### config.mk
export PLATFORM = ihp-sg13g2
export DESIGN_NAME = cordic_seq_ctrl_flat
export DESIGN_NICKNAME = d
export VERILOG_FILES = /design/src/rtl/cordic_pkg.sv /design/src/rtl/cordic_seq_ctrl_if.sv /design/src/rtl/cordic_iter_cnt.sv /design/src/rtl/cordic_seq_ctrl.sv /design/src/flat_wrapper.sv
export SDC_FILE = /design/constraint.sdc
export NUM_CORES = 1
export LEC_CHECK = 0
export BUFFER_PORTS_ARGS = -buffer_cell sg13g2_buf_2
export CAP_MARGIN = 20
export CORE_AREA = 18 18 81 84
export DETAILED_ROUTE_END_ITERATION = 8
export DIE_AREA = 0 0 99 102
export PLACE_DENSITY = 0.49
export RECOVER_POWER = 50
export SKIP_CTS_REPAIR_TIMING = 1
export SYNTH_ARGS = -nofsm -noshare
export SYNTH_HDL_FRONTEND = slang
export SYNTH_SLANG_ARGS = --single-unit
### constraint.sdc
create_clock -name clk -period 1.1 [get_ports clk]
set_input_delay 0.275 -clock clk [delete_from_list [all_inputs] [get_ports clk]]
set_output_delay 0.275 -clock clk [all_outputs]
set_load 0.02 [all_outputs]
### src/rtl/cordic_pkg.sv
// rtl/cordic_pkg.sv - shared types and defaults for the CORDIC sequencer
package cordic_pkg;

    localparam int CORDIC_ITERATIONS = 25;
    localparam int CORDIC_IDX_W      = 5;

    typedef enum logic {
        CORDIC_ROT = 1'b0,
        CORDIC_VEC = 1'b1
    } cordic_mode_e;

    typedef enum logic [1:0] {
        IDLE = 2'd0,
        LOAD = 2'd1,
        ITER = 2'd2,
        DONE = 2'd3
    } ctrl_state_e;

endpackage

### src/rtl/cordic_seq_ctrl_if.sv
// rtl/cordic_seq_ctrl_if.sv - command, datapath and result signals of the CORDIC sequencer
interface cordic_seq_ctrl_if
    import cordic_pkg::*;
#(
    parameter int IDX_W = CORDIC_IDX_W
);
    logic             cmd_valid;
    logic             cmd_ready;
    logic             cmd_mode;
    logic             abort;
    logic             dp_load;
    logic             dp_step;
    logic [IDX_W-1:0] dp_iter;
    logic             dp_mode;
    logic             dp_sign_y;
    logic             dp_sign_z;
    logic             dp_dir;
    logic             res_valid;
    logic             res_ready;
    logic             busy;

    // slave is the sequencer; master is the command source plus datapath and consumer
    modport slave (
        input  cmd_valid, cmd_mode, abort, dp_sign_y, dp_sign_z, res_ready,
        output cmd_ready, dp_load, dp_step, dp_iter, dp_mode, dp_dir, res_valid, busy
    );

    modport master (
        output cmd_valid, cmd_mode, abort, dp_sign_y, dp_sign_z, res_ready,
        input  cmd_ready, dp_load, dp_step, dp_iter, dp_mode, dp_dir, res_valid, busy
    );

endinterface

### src/rtl/cordic_iter_cnt.sv
// rtl/cordic_iter_cnt.sv - micro-rotation index counter with terminal flag
module cordic_iter_cnt
    import cordic_pkg::*;
#(
    parameter int ITERATIONS = CORDIC_ITERATIONS,
    parameter int IDX_W      = CORDIC_IDX_W
) (
    input  logic             clk,
    input  logic             rst,
    input  logic             clr,
    input  logic             en,
    output logic [IDX_W-1:0] idx,
    output logic             last
);

    // Terminal compare stops the count before it can wrap, even when ITERATIONS == 2**IDX_W
    localparam logic [IDX_W-1:0] LAST_IDX = IDX_W'(ITERATIONS - 1);

    logic [IDX_W-1:0] idx_q;
    logic [IDX_W-1:0] idx_d;

    always_comb begin
        idx_d = idx_q;
        if (clr) begin
            idx_d = '0;
        end else if (en) begin
            idx_d = idx_q + IDX_W'(1);
        end
    end

    always_ff @(posedge clk or posedge rst) begin
        if (rst) begin
            idx_q <= '0;
        end else begin
            idx_q <= idx_d;
        end
    end

    assign idx  = idx_q;
    assign last = (idx_q == LAST_IDX);

endmodule

### src/rtl/cordic_seq_ctrl.sv
// rtl/cordic_seq_ctrl.sv - load/step/result sequencer for the iterative CORDIC datapath
module cordic_seq_ctrl
    import cordic_pkg::*;
#(
    parameter int ITERATIONS = CORDIC_ITERATIONS,
    parameter int IDX_W      = CORDIC_IDX_W
) (
    input  logic               clk,
    input  logic               rst,
    cordic_seq_ctrl_if.slave   bus
);

    ctrl_state_e      state_q, state_d;
    cordic_mode_e     mode_q, mode_d;
    logic             cnt_clr;
    logic             cnt_en;
    logic             cnt_last;
    logic [IDX_W-1:0] cnt_idx;

    logic cmd_ready_q;
    logic dp_load_q;
    logic dp_step_q;
    logic res_valid_q;
    logic busy_q;

    cordic_iter_cnt #(
        .ITERATIONS (ITERATIONS),
        .IDX_W      (IDX_W)
    ) u_iter_cnt (
        .clk  (clk),
        .rst  (rst),
        .clr  (cnt_clr),
        .en   (cnt_en),
        .idx  (cnt_idx),
        .last (cnt_last)
    );

    always_comb begin
        state_d = state_q;
        mode_d  = mode_q;
        cnt_clr = 1'b0;
        cnt_en  = 1'b0;
        case (state_q)
            IDLE: begin
                if (bus.cmd_valid) begin
                    mode_d  = cordic_mode_e'(bus.cmd_mode);
                    state_d = LOAD;
                end
            end
            LOAD: begin
                cnt_clr = 1'b1;
                state_d = bus.abort ? IDLE : ITER;
            end
            ITER: begin
                // abort wins over the terminal iteration
                if (bus.abort) begin
                    cnt_clr = 1'b1;
                    state_d = IDLE;
                end else if (cnt_last) begin
                    cnt_clr = 1'b1;
                    state_d = DONE;
                end else begin
                    cnt_en = 1'b1;
                end
            end
            DONE: begin
                if (bus.res_ready) begin
                    state_d = IDLE;
                end
            end
            default: state_d = IDLE;
        endcase
    end

    // Outputs are registered from the next state so they line up with state_q
    always_ff @(posedge clk or posedge rst) begin
        if (rst) begin
            state_q     <= IDLE;
            mode_q      <= CORDIC_ROT;
            cmd_ready_q <= 1'b1;
            dp_load_q   <= 1'b0;
            dp_step_q   <= 1'b0;
            res_valid_q <= 1'b0;
            busy_q      <= 1'b0;
        end else begin
            state_q     <= state_d;
            mode_q      <= mode_d;
            cmd_ready_q <= (state_d == IDLE);
            dp_load_q   <= (state_d == LOAD);
            dp_step_q   <= (state_d == ITER);
            res_valid_q <= (state_d == DONE);
            busy_q      <= (state_d != IDLE);
        end
    end

    assign bus.cmd_ready = cmd_ready_q;
    assign bus.dp_load   = dp_load_q;
    assign bus.dp_step   = dp_step_q;
    assign bus.dp_iter   = cnt_idx;
    assign bus.dp_mode   = mode_q;
    assign bus.res_valid = res_valid_q;
    assign bus.busy      = busy_q;

    // Rotation drives z toward zero, vectoring drives y toward zero
    assign bus.dp_dir = dp_step_q &
                        ((mode_q == CORDIC_VEC) ? bus.dp_sign_y : ~bus.dp_sign_z);

endmodule

### src/flat_wrapper.sv
// flat-port wrapper written by rule: the top's interface ports become plain ports
module cordic_seq_ctrl_flat import cordic_pkg::*;
#(
    parameter int ITERATIONS = CORDIC_ITERATIONS,
    parameter int IDX_W      = CORDIC_IDX_W
)
  (clk, rst, bus_cmd_valid, bus_cmd_mode, bus_abort, bus_dp_sign_y, bus_dp_sign_z, bus_res_ready, bus_cmd_ready, bus_dp_load, bus_dp_step, bus_dp_iter, bus_dp_mode, bus_dp_dir, bus_res_valid, bus_busy);
  cordic_seq_ctrl_if #(.IDX_W(IDX_W)) bus_i ();
  input  logic clk;
  input  logic rst;
  input wire logic [$bits(bus_i.cmd_valid)-1:0] bus_cmd_valid;
  input wire logic [$bits(bus_i.cmd_mode)-1:0] bus_cmd_mode;
  input wire logic [$bits(bus_i.abort)-1:0] bus_abort;
  input wire logic [$bits(bus_i.dp_sign_y)-1:0] bus_dp_sign_y;
  input wire logic [$bits(bus_i.dp_sign_z)-1:0] bus_dp_sign_z;
  input wire logic [$bits(bus_i.res_ready)-1:0] bus_res_ready;
  output wire logic [$bits(bus_i.cmd_ready)-1:0] bus_cmd_ready;
  output wire logic [$bits(bus_i.dp_load)-1:0] bus_dp_load;
  output wire logic [$bits(bus_i.dp_step)-1:0] bus_dp_step;
  output wire logic [$bits(bus_i.dp_iter)-1:0] bus_dp_iter;
  output wire logic [$bits(bus_i.dp_mode)-1:0] bus_dp_mode;
  output wire logic [$bits(bus_i.dp_dir)-1:0] bus_dp_dir;
  output wire logic [$bits(bus_i.res_valid)-1:0] bus_res_valid;
  output wire logic [$bits(bus_i.busy)-1:0] bus_busy;
  assign bus_i.cmd_valid = bus_cmd_valid;
  assign bus_i.cmd_mode = bus_cmd_mode;
  assign bus_i.abort = bus_abort;
  assign bus_i.dp_sign_y = bus_dp_sign_y;
  assign bus_i.dp_sign_z = bus_dp_sign_z;
  assign bus_i.res_ready = bus_res_ready;
  assign bus_cmd_ready = bus_i.cmd_ready;
  assign bus_dp_load = bus_i.dp_load;
  assign bus_dp_step = bus_i.dp_step;
  assign bus_dp_iter = bus_i.dp_iter;
  assign bus_dp_mode = bus_i.dp_mode;
  assign bus_dp_dir = bus_i.dp_dir;
  assign bus_res_valid = bus_i.res_valid;
  assign bus_busy = bus_i.busy;
  cordic_seq_ctrl #(.ITERATIONS(ITERATIONS), .IDX_W(IDX_W)) u_core (.clk(clk), .rst(rst), .bus(bus_i));
endmodule
==> impl_metrics.yaml, run 1 <==
sta:
  period_share: 0.887
  max_freq_mhz: 1020
  drv_fanout: 0
  hold_violations: 0
  fin_skew_ps: 0.533
  slew_viol_final: 0
  worst_pin_slew_ps: 229
  hold_ws_ps: 254
  min_period_ps: 976
  setup_tns_ps: 0
  relSlewSlack: 0.909
  grt_setup_unrepaired: "no"
  setup_ws_ps: 124
  final-setup-viol-count: 0
critical_path:
  crit_fanout: 4
  worst_ep_arrival_time_ps: 700
  startpoint_type: "flip-flop"
  end_kind: "output port"
  crit_required_ps: 820
  path_class: "flip-flop to output port"
floorplan:
  core_area_sq_mm: 0.00401
  start_util: 0.302
  taps: 0
  die-height_um: 102
  die-area_sq_mm: 0.0101
  die_w_um: 99
  pin_count: 20
  fp-row-count: 17
placed_design:
  place_ws_ps: 212
  dp_hpwl_mm: 1.84
  numPortBuffers: 19
  place_inst: 100
  place_area_sq_mm: 0.00141
  gp_congestion: 0.459
power:
  power_leakage_nw: 164
  clkPwrFrac: 0.101
  power_frac_comb: 0.295
  intPower_mw: 1.05
  total_power_mw: 1.49
  p_sw_uw: 440
  seqPwrFrac: 0.604
  pwr_density_cell_mw_per_mm2: 1050
  irDropWorstVdd_uv: 3530
  switching_share: 0.296
synthesis:
  yosysUniqueCellTypes: 19
  syn-cell-area_sq_mm: 0.00121
  yosysSeqAreaShare: 0.526
  synth_ff_type: "dfrbpq_1"
  synthCells: 78
  avgSynthCellArea_sq_um: 15.5
  synth_top_area_cell: "dfrbpq_1"
  syn_nets: 86
  ys_ff_latch: 13
  yosys_warnings: 1
  synth_top_area_share: 0.526
  ys_top_cells_by_area: "dfrbpq_1 (53%), o21ai_1 (7.5%), a21oi_1 (5.2%)"
detailed_routing:
  wl_metal2_um: 983
  postRouteAntennaNets: 0
  metal3_length_mm: 1.24
  wl_per_cell_um: 21.6
  vias: 609
  avgViaCountPerCell: 5.86
  metal4_length_um: 26
  first_iter_violations: 51
  drc: 0
  wl_mm: 2.25
  dr.pass1.iters: 4
clocking:
  clock_path_buffers: 2
  clkSlewWorstSetupHoldPaths_ps: 70
  cts_buffers: 3
  cts_tree: "built"
  insertion_delay_ps: 170
  cts-root-buf: "buf_2"
  h-tree-depth: 1
  cts_sinks: 13
min_path:
  hold_class: "primary input to flip-flop"
grt:
  grt_use_total: 0.0342
  grt_overflow: 0
  antenna_found_initial: 0
  grt_pass1_vias: 667
  grt_max_degree: 9
  grt_pass1_wl_mm: 3.79
layout:
  drive_gt1_frac: 0.183
  nFillCells: 273
  final_area_sq_mm: 0.00142
  final_nets: 113
  fin_cells: 104
  final_util: 0.353
  antenna_cells: 0
  area_growth_pct: 17.1
run:
  max_cap_violations: 0
run_status:
  status: "completed"
## worst paths after layout
check | from | endpoint | slack, ps | cells after the start
setup / recovery | u_core.bus.dp_mode | bus_dp_dir | 120 | 4
hold / removal | bus_res_ready | u_core.bus.res_valid | 250 | 2
setup reg to reg | u_core.u_iter_cnt.idx[2] | u_core.bus.res_valid | 200 | 4
hold reg to reg | u_core.u_iter_cnt.idx[4] | u_core.u_iter_cnt.idx[4] | 360 | 2
max in group asynchronous | rst | u_core.u_iter_cnt.idx[4] | 400 | 3
min in group asynchronous | rst | u_core.bus.cmd_ready | 440 | 2
## power by group through the flow
| stage | logic (mW) | registers, mW | clock network [mW] |
|---|---|---|---|
| after CTS | 0.461 | 0.901 | 0.157 |
| after global placement | 0.461 | 0.911 | 0 |
| after floorplan | 0.260 | 0.944 | 0 |
| after detailed placement | 0.460 | 0.914 | 0 |
| after global routing | 0.496 | 0.911 | 0.177 |
| final | 0.439 | 0.899 | 0.150 |
## registers in the layout, summed over array words and instances, names as in the netlist
signal / count
u_core.bus.dp_load: 1
u_core.bus.res_valid: 1
u_core.bus.dp_step: 1
u_core.bus.busy: 1
u_core.state_q: 2
u_core.u_iter_cnt.idx: 5
u_core.bus.dp_mode: 1
u_core.bus.cmd_ready: 1
## cells by family (layout without fill, tap and decap cells)
family	count (synthesis)	after routing	share of synthesized area
AOI/OAI and AO/OA	20	20	0.154
buffers and inverters	9	35	0.0555
DFF	13	13	0.526
muxes	1	1	0.0150
and+or+nand+nor	35	35	0.249
## layer usage
metal | share of wire | vias up | global-route usage
Metal1 | - | 327 | -
Metal2 | 0.44 | 276 | 0.0724
Metal3 | 0.55 | 6 | 0.0647
Metal4 | 0.012 | 0 | 0
Metal5 | 0 | - | 0
## cell usage after synthesis, drive strengths merged (3+ instances only)
cell type and number:
a21oi 7, a22oi 3, and2 3, buf 3, dfrbpq 13, inv 6, nand2 8, nand3 6
nor2 7, nor2b 3, nor3 3, o21ai 10
## placed cells by master (no fill, tap or decap)
| cell type | Yosys | final |
|---|---|---|
| nand2_1 | 8 | 8 |
| inv_2 | 1 | 1 |
| or2_1 | 2 | 2 |
| buf_2 | 2 | 17 |
| a22oi_1 | 3 | 3 |
| o21ai_1 | 10 | 10 |
| buf_1 | 0 | 11 |
| mux2_1 | 1 | 1 |
| nand3_1 | 6 | 6 |
| dfrbpq_1 | 13 | 13 |
| nor2_2 | 1 | 1 |
| nor2b_1 | 3 | 3 |
| and3_1 | 1 | 1 |
| a21oi_1 | 7 | 7 |
| nor3_1 | 3 | 3 |
| inv_1 | 5 | 6 |
| and2_1 | 3 | 3 |
| nand4_1 | 2 | 2 |
| nor2_1 | 6 | 6 |
## area by class of cell
| cell class | instances | area (sq um) | share of cell area |
|---|---|---|---|
| clock inverter | 1 | 5.44 | 0.00384 |
| timing repair buffer | 25 | 207 | 0.146 |
| inverter | 6 | 34.5 | 0.0243 |
| multi-input combinational | 56 | 506 | 0.357 |
| sequential | 13 | 637 | 0.449 |
| clock buffer | 3 | 27.2 | 0.0192 |
## worst max-delay path, cell delays in order (launching register included)
cell      delay, ps
dfrbpq_1        230
nand2_1          70
o21ai_1          40
and2_1          100
buf_2            90
No activity file was read; power rests on OpenSTA's default activity.
==> run 2: changes to the inputs <==
Settings changed: CELL_PAD_IN_SITES_DETAIL_PLACEMENT from default to 2, CELL_PAD_IN_SITES_GLOBAL_PLACEMENT from default to 2, PLACE_DENSITY 0.49 to 0.73.
==> run 2 against run 1 <==
Total power rose by 1.4%. Largest cell class unchanged. Combinational power increased by 4%. Register-to-register slack got worse by 40 ps.
==> impl_metrics.yaml, run 2 (synthesis results as in run 1) <==
grt:
  antenna_found_initial: 0
  grt_overflow: 0
  grt_use_total: 0.0411
  grt_max_degree: 9
  grt_pass1_wl_mm: 4.53
  grt_pass1_vias: 670
critical_path:
  worstPathBufferInverterCount: 1
  critical-path-max-stage-delay_ps: 230
  worst_ep_arrival_time_ps: 700
  cp_top_family: "flip-flops"
  path_class: "flip-flop to output port"
  crit_fanout: 4
  reg2regPathDepth: 4
  crit_required_ps: 820
  crit_slowest_cell: "dfrbpq_1"
  startpoint_type: "flip-flop"
  end_kind: "output port"
  crit_chain: "nand2_1 -> o21ai_1 -> and2_1 -> buf_2"
  r2r_slack_ps: 160
  r2r-start: "u_core.state_q[1]"
  reg2reg_to: "u_core.bus.res_valid"
floorplan:
  die-height_um: 102
  die_w_um: 99
  taps: 0
  die-area_sq_mm: 0.0101
  start_util: 0.302
  core_area_sq_mm: 0.00401
  fp-row-count: 17
  pin_count: 20
sta:
  setup_tns_ps: 0
  worst_pin_slew_ps: 256
  hold_violations: 0
  min_period_ps: 975
  max_freq_mhz: 1030
  hold_ws_ps: 271
  slew_viol_final: 0
  drv_fanout: 0
  fin_skew_ps: 0.338
  final-setup-viol-count: 0
  period_share: 0.886
  relSlewSlack: 0.898
  grt_setup_unrepaired: "no"
run:
  max_cap_violations: 0
min_path:
  hold_end: "u_core.bus.dp_step"
  whs_path_depth: 2
  worstHoldStart: "bus_abort"
  hold_class: "primary input to flip-flop"
power:
  power_leakage_nw: 160
  total_power_mw: 1.51
  irDropWorstVdd_uv: 3860
  pwr_density_cell_mw_per_mm2: 1060
detailed_routing:
  wl_mm: 2.80
  drc: 0
  first_iter_violations: 17
  avgViaCountPerCell: 5.89
  dr.pass1.iters: 4
  wl_per_cell_um: 26.9
  postRouteAntennaNets: 0
  vias: 613
layout:
  final_common_cell: "buf_2"
  final_nets: 113
  area_growth_pct: 17.1
  layout_common_cells: "buf_2 (17), dfrbpq_1 (13), buf_1 (11), o21ai_1 (10), nand2_1 (8)"
  largest_register_ffs: 5
  antenna_cells: 0
  final_util: 0.353
  drive_gt1_frac: 0.183
clocking:
  clkSlewWorstSetupHoldPaths_ps: 80
  cts_sinks: 13
  h-tree-depth: 1
  cts_buffers: 3
  clock_path_buffers: 2
  cts-root-buf: "buf_2"
  cts_tree: "built"
  insertion_delay_ps: 170
placed_design:
  gp_congestion: 0.474
  dp_hpwl_mm: 2.12
  numPortBuffers: 19
run_status:
  status: "completed"
## run 2: how the worst max path moves through the flow
| stage | startpoint | to | slack, ps | depth (start not counted) |
|---|---|---|---|---|
| final | u_core.bus.dp_mode | bus_dp_dir | 130 | 4 |
| after global routing | u_core.bus.dp_mode | bus_dp_dir | 40 | 4 |
| after CTS | u_core.bus.dp_mode | bus_dp_dir | 110 | 4 |
| after detailed placement | u_core.state_q[1] | u_core.bus.res_valid | 210 | 4 |
| after global placement | bus_abort | u_core.u_iter_cnt.idx[0] | 220 | 5 |
| after floorplan | u_core.u_iter_cnt.idx[0] | u_core.bus.res_valid | 260 | 4 |
## run 2: layout make-up
cell class                 instances  area (sq um)
fill                             304          2590
sequential                        13           637
multi-input combinational         56           506
timing repair buffer              25           207
inverter                           6          34.5
clock buffer                       3          27.2
clock inverter                     1          5.44
## run 2: layer usage
layer	track usage	wire length [um]
Metal2	0.114	1660
Metal3	0.0565	1120
Metal4	0	25
Metal5	0	0
## run 2: through the flow
step	cell area [sq um]	std cells	setup slack (ps)
3_3_place_gp	1400	100	216
2_1_floorplan	1210	78	263
3_5_place_dp	1400	100	212
4_1_cts	1430	104	106
5_1_grt	1420	104	43.9
6_report	1420	104	125
## run 2: worst reg2reg max path: stages (launching register included)
cell	delay, ps
dfrbpq_1	270
nor2b_1	220
nand2_1	120
or2_1	140
o21ai_1	60
## run 2: where the power goes
group / switching (mW) / internal [mW] / total [mW]
sequential: 0.0722 / 0.824 / 0.896
clock: 0.0971 / 0.0577 / 0.155
combinational: 0.297 / 0.160 / 0.457
total: 0.466 / 1.04 / 1.51
==> run 3: changes to the inputs <==
Clock period 1.1 ns to 1.2 ns, I/O delays scaled along.
==> run 3 against run 2 <==
Combinational power shrank 12%. Hold slack better by 15 ps. Cell count shrank 0.96%. Via count decreased by 1.1%. Wire length down 7.7%. First-iteration DRC count rose by 71%. Critical path depth unchanged.
==> impl_metrics.yaml, run 3 (synthesis results as in run 1) <==
sta:
  drv_fanout: 0
  hold_violations: 0
  period_share: 0.838
  relSlewSlack: 0.899
  slew_viol_final: 0
  grt_setup_unrepaired: "no"
  min_period_ps: 1010
  worst_pin_slew_ps: 254
  setup_ws_ps: 195
  max_freq_mhz: 995
  setup_tns_ps: 0
  fin_skew_ps: 11.2
  final-setup-viol-count: 0
critical_path:
  startpoint_type: "flip-flop"
  worst_ep_arrival_time_ps: 710
  path_class: "flip-flop to output port"
  crit_required_ps: 900
  crit_fanout: 4
  end_kind: "output port"
floorplan:
  die-height_um: 102
  taps: 0
  die_w_um: 99
  die-area_sq_mm: 0.0101
  start_util: 0.302
  core_area_sq_mm: 0.00401
  pin_count: 20
  fp-row-count: 17
layout:
  antenna_cells: 0
  final_nets: 112
  drive_gt1_frac: 0.184
  nFillCells: 296
  area_growth_pct: 16.5
  final_common_cell: "buf_2"
  largest_register_ffs: 5
  layout_common_cells: "buf_2 (17), dfrbpq_1 (13), o21ai_1 (10), buf_1 (10), nand2_1 (8)"
clocking:
  clock_path_buffers: 2
  cts_buffers: 3
  cts-root-buf: "buf_2"
  cts_sinks: 13
  h-tree-depth: 1
  cts_tree: "built"
  clkSlewWorstSetupHoldPaths_ps: 70
  insertion_delay_ps: 180
detailed_routing:
  postRouteAntennaNets: 0
  avgViaCountPerCell: 5.88
  wl_per_cell_um: 25.1
  drc: 0
  dr.pass1.iters: 4
  wl_mm: 2.59
  vias: 606
  first_iter_violations: 29
run:
  max_cap_violations: 0
placed_design:
  numPortBuffers: 19
  dp_hpwl_mm: 2.07
  place_ws_ps: 255
  gp_congestion: 0.470
grt:
  grt_use_total: 0.0385
  grt_max_degree: 9
  grt_overflow: 0
  antenna_found_initial: 0
  grt_pass1_vias: 664
  grt_pass1_wl_mm: 4.19
min_path:
  hold_class: "primary input to flip-flop"
power:
  pwr_density_cell_mw_per_mm2: 973
  power_leakage_nw: 162
  irDropWorstVdd_uv: 4480
run_status:
  status: "completed"
[run 3: changes by cell type in the layout (fill, tap and decap cells not counted)]
| cell | change |
|---|---|
| buf_1 | -1 |
[run 3: report_power, final]
group | internal, mW | total, mW | switching, mW
combinational | 0.147 | 0.403 | 0.257
sequential | 0.756 | 0.825 | 0.0691
clock | 0.0528 | 0.143 | 0.0900
total | 0.955 | 1.37 | 0.416
[run 3: path summary, 6_finish.rpt]
path,slack [ps],depth (start not counted),start,to
max,190,4,u_core.bus.dp_mode,bus_dp_dir
min,290,2,bus_res_ready,u_core.bus.res_valid
max reg2reg,250,4,u_core.u_iter_cnt.idx[2],u_core.bus.res_valid
min reg2reg,350,1,u_core.bus.dp_mode,u_core.bus.dp_mode
max in group asynchronous,470,3,rst,u_core.bus.dp_load
min in group asynchronous,440,2,rst,u_core.state_q[1]
[run 3: cell type report]
type                    count  area, sq um  area share
flip-flops and latches     13          637       0.452
repair buffers             24          200       0.142
multi-input cells          56          506       0.359
clock inverters             1         5.44     0.00386
inverters                   6         34.5      0.0245
clock buffers               3         27.2      0.0193
[run 3: critical path: stages, from the launching register on]
cell,delay (ps)
dfrbpq_1,220
nand2_1,70
o21ai_1,50
and2_1,100
buf_2,90
[run 3: per-stage QoR]
stage	cells	cell area (sq um)	total power, mW	hold WS [ps]	util
after floorplan	78	1210	1.10	350	-
after global placement	99	1390	1.25	331	0.348
after detailed placement	99	1390	1.27	344	0.348
after CTS	103	1430	1.40	281	0.356
after global routing	103	1410	1.46	279	0.352
final	103	1410	1.37	285	0.352
[run 3: per-layer routing]
metal	track usage	vias to the layer above	routed length, um	part of all wire
Metal1	-	327	-	-
Metal2	0.113	273	1590	0.61
Metal3	0.0479	6	978	0.38
Metal4	0	0	18	0.0070
Metal5	0	-	0	0
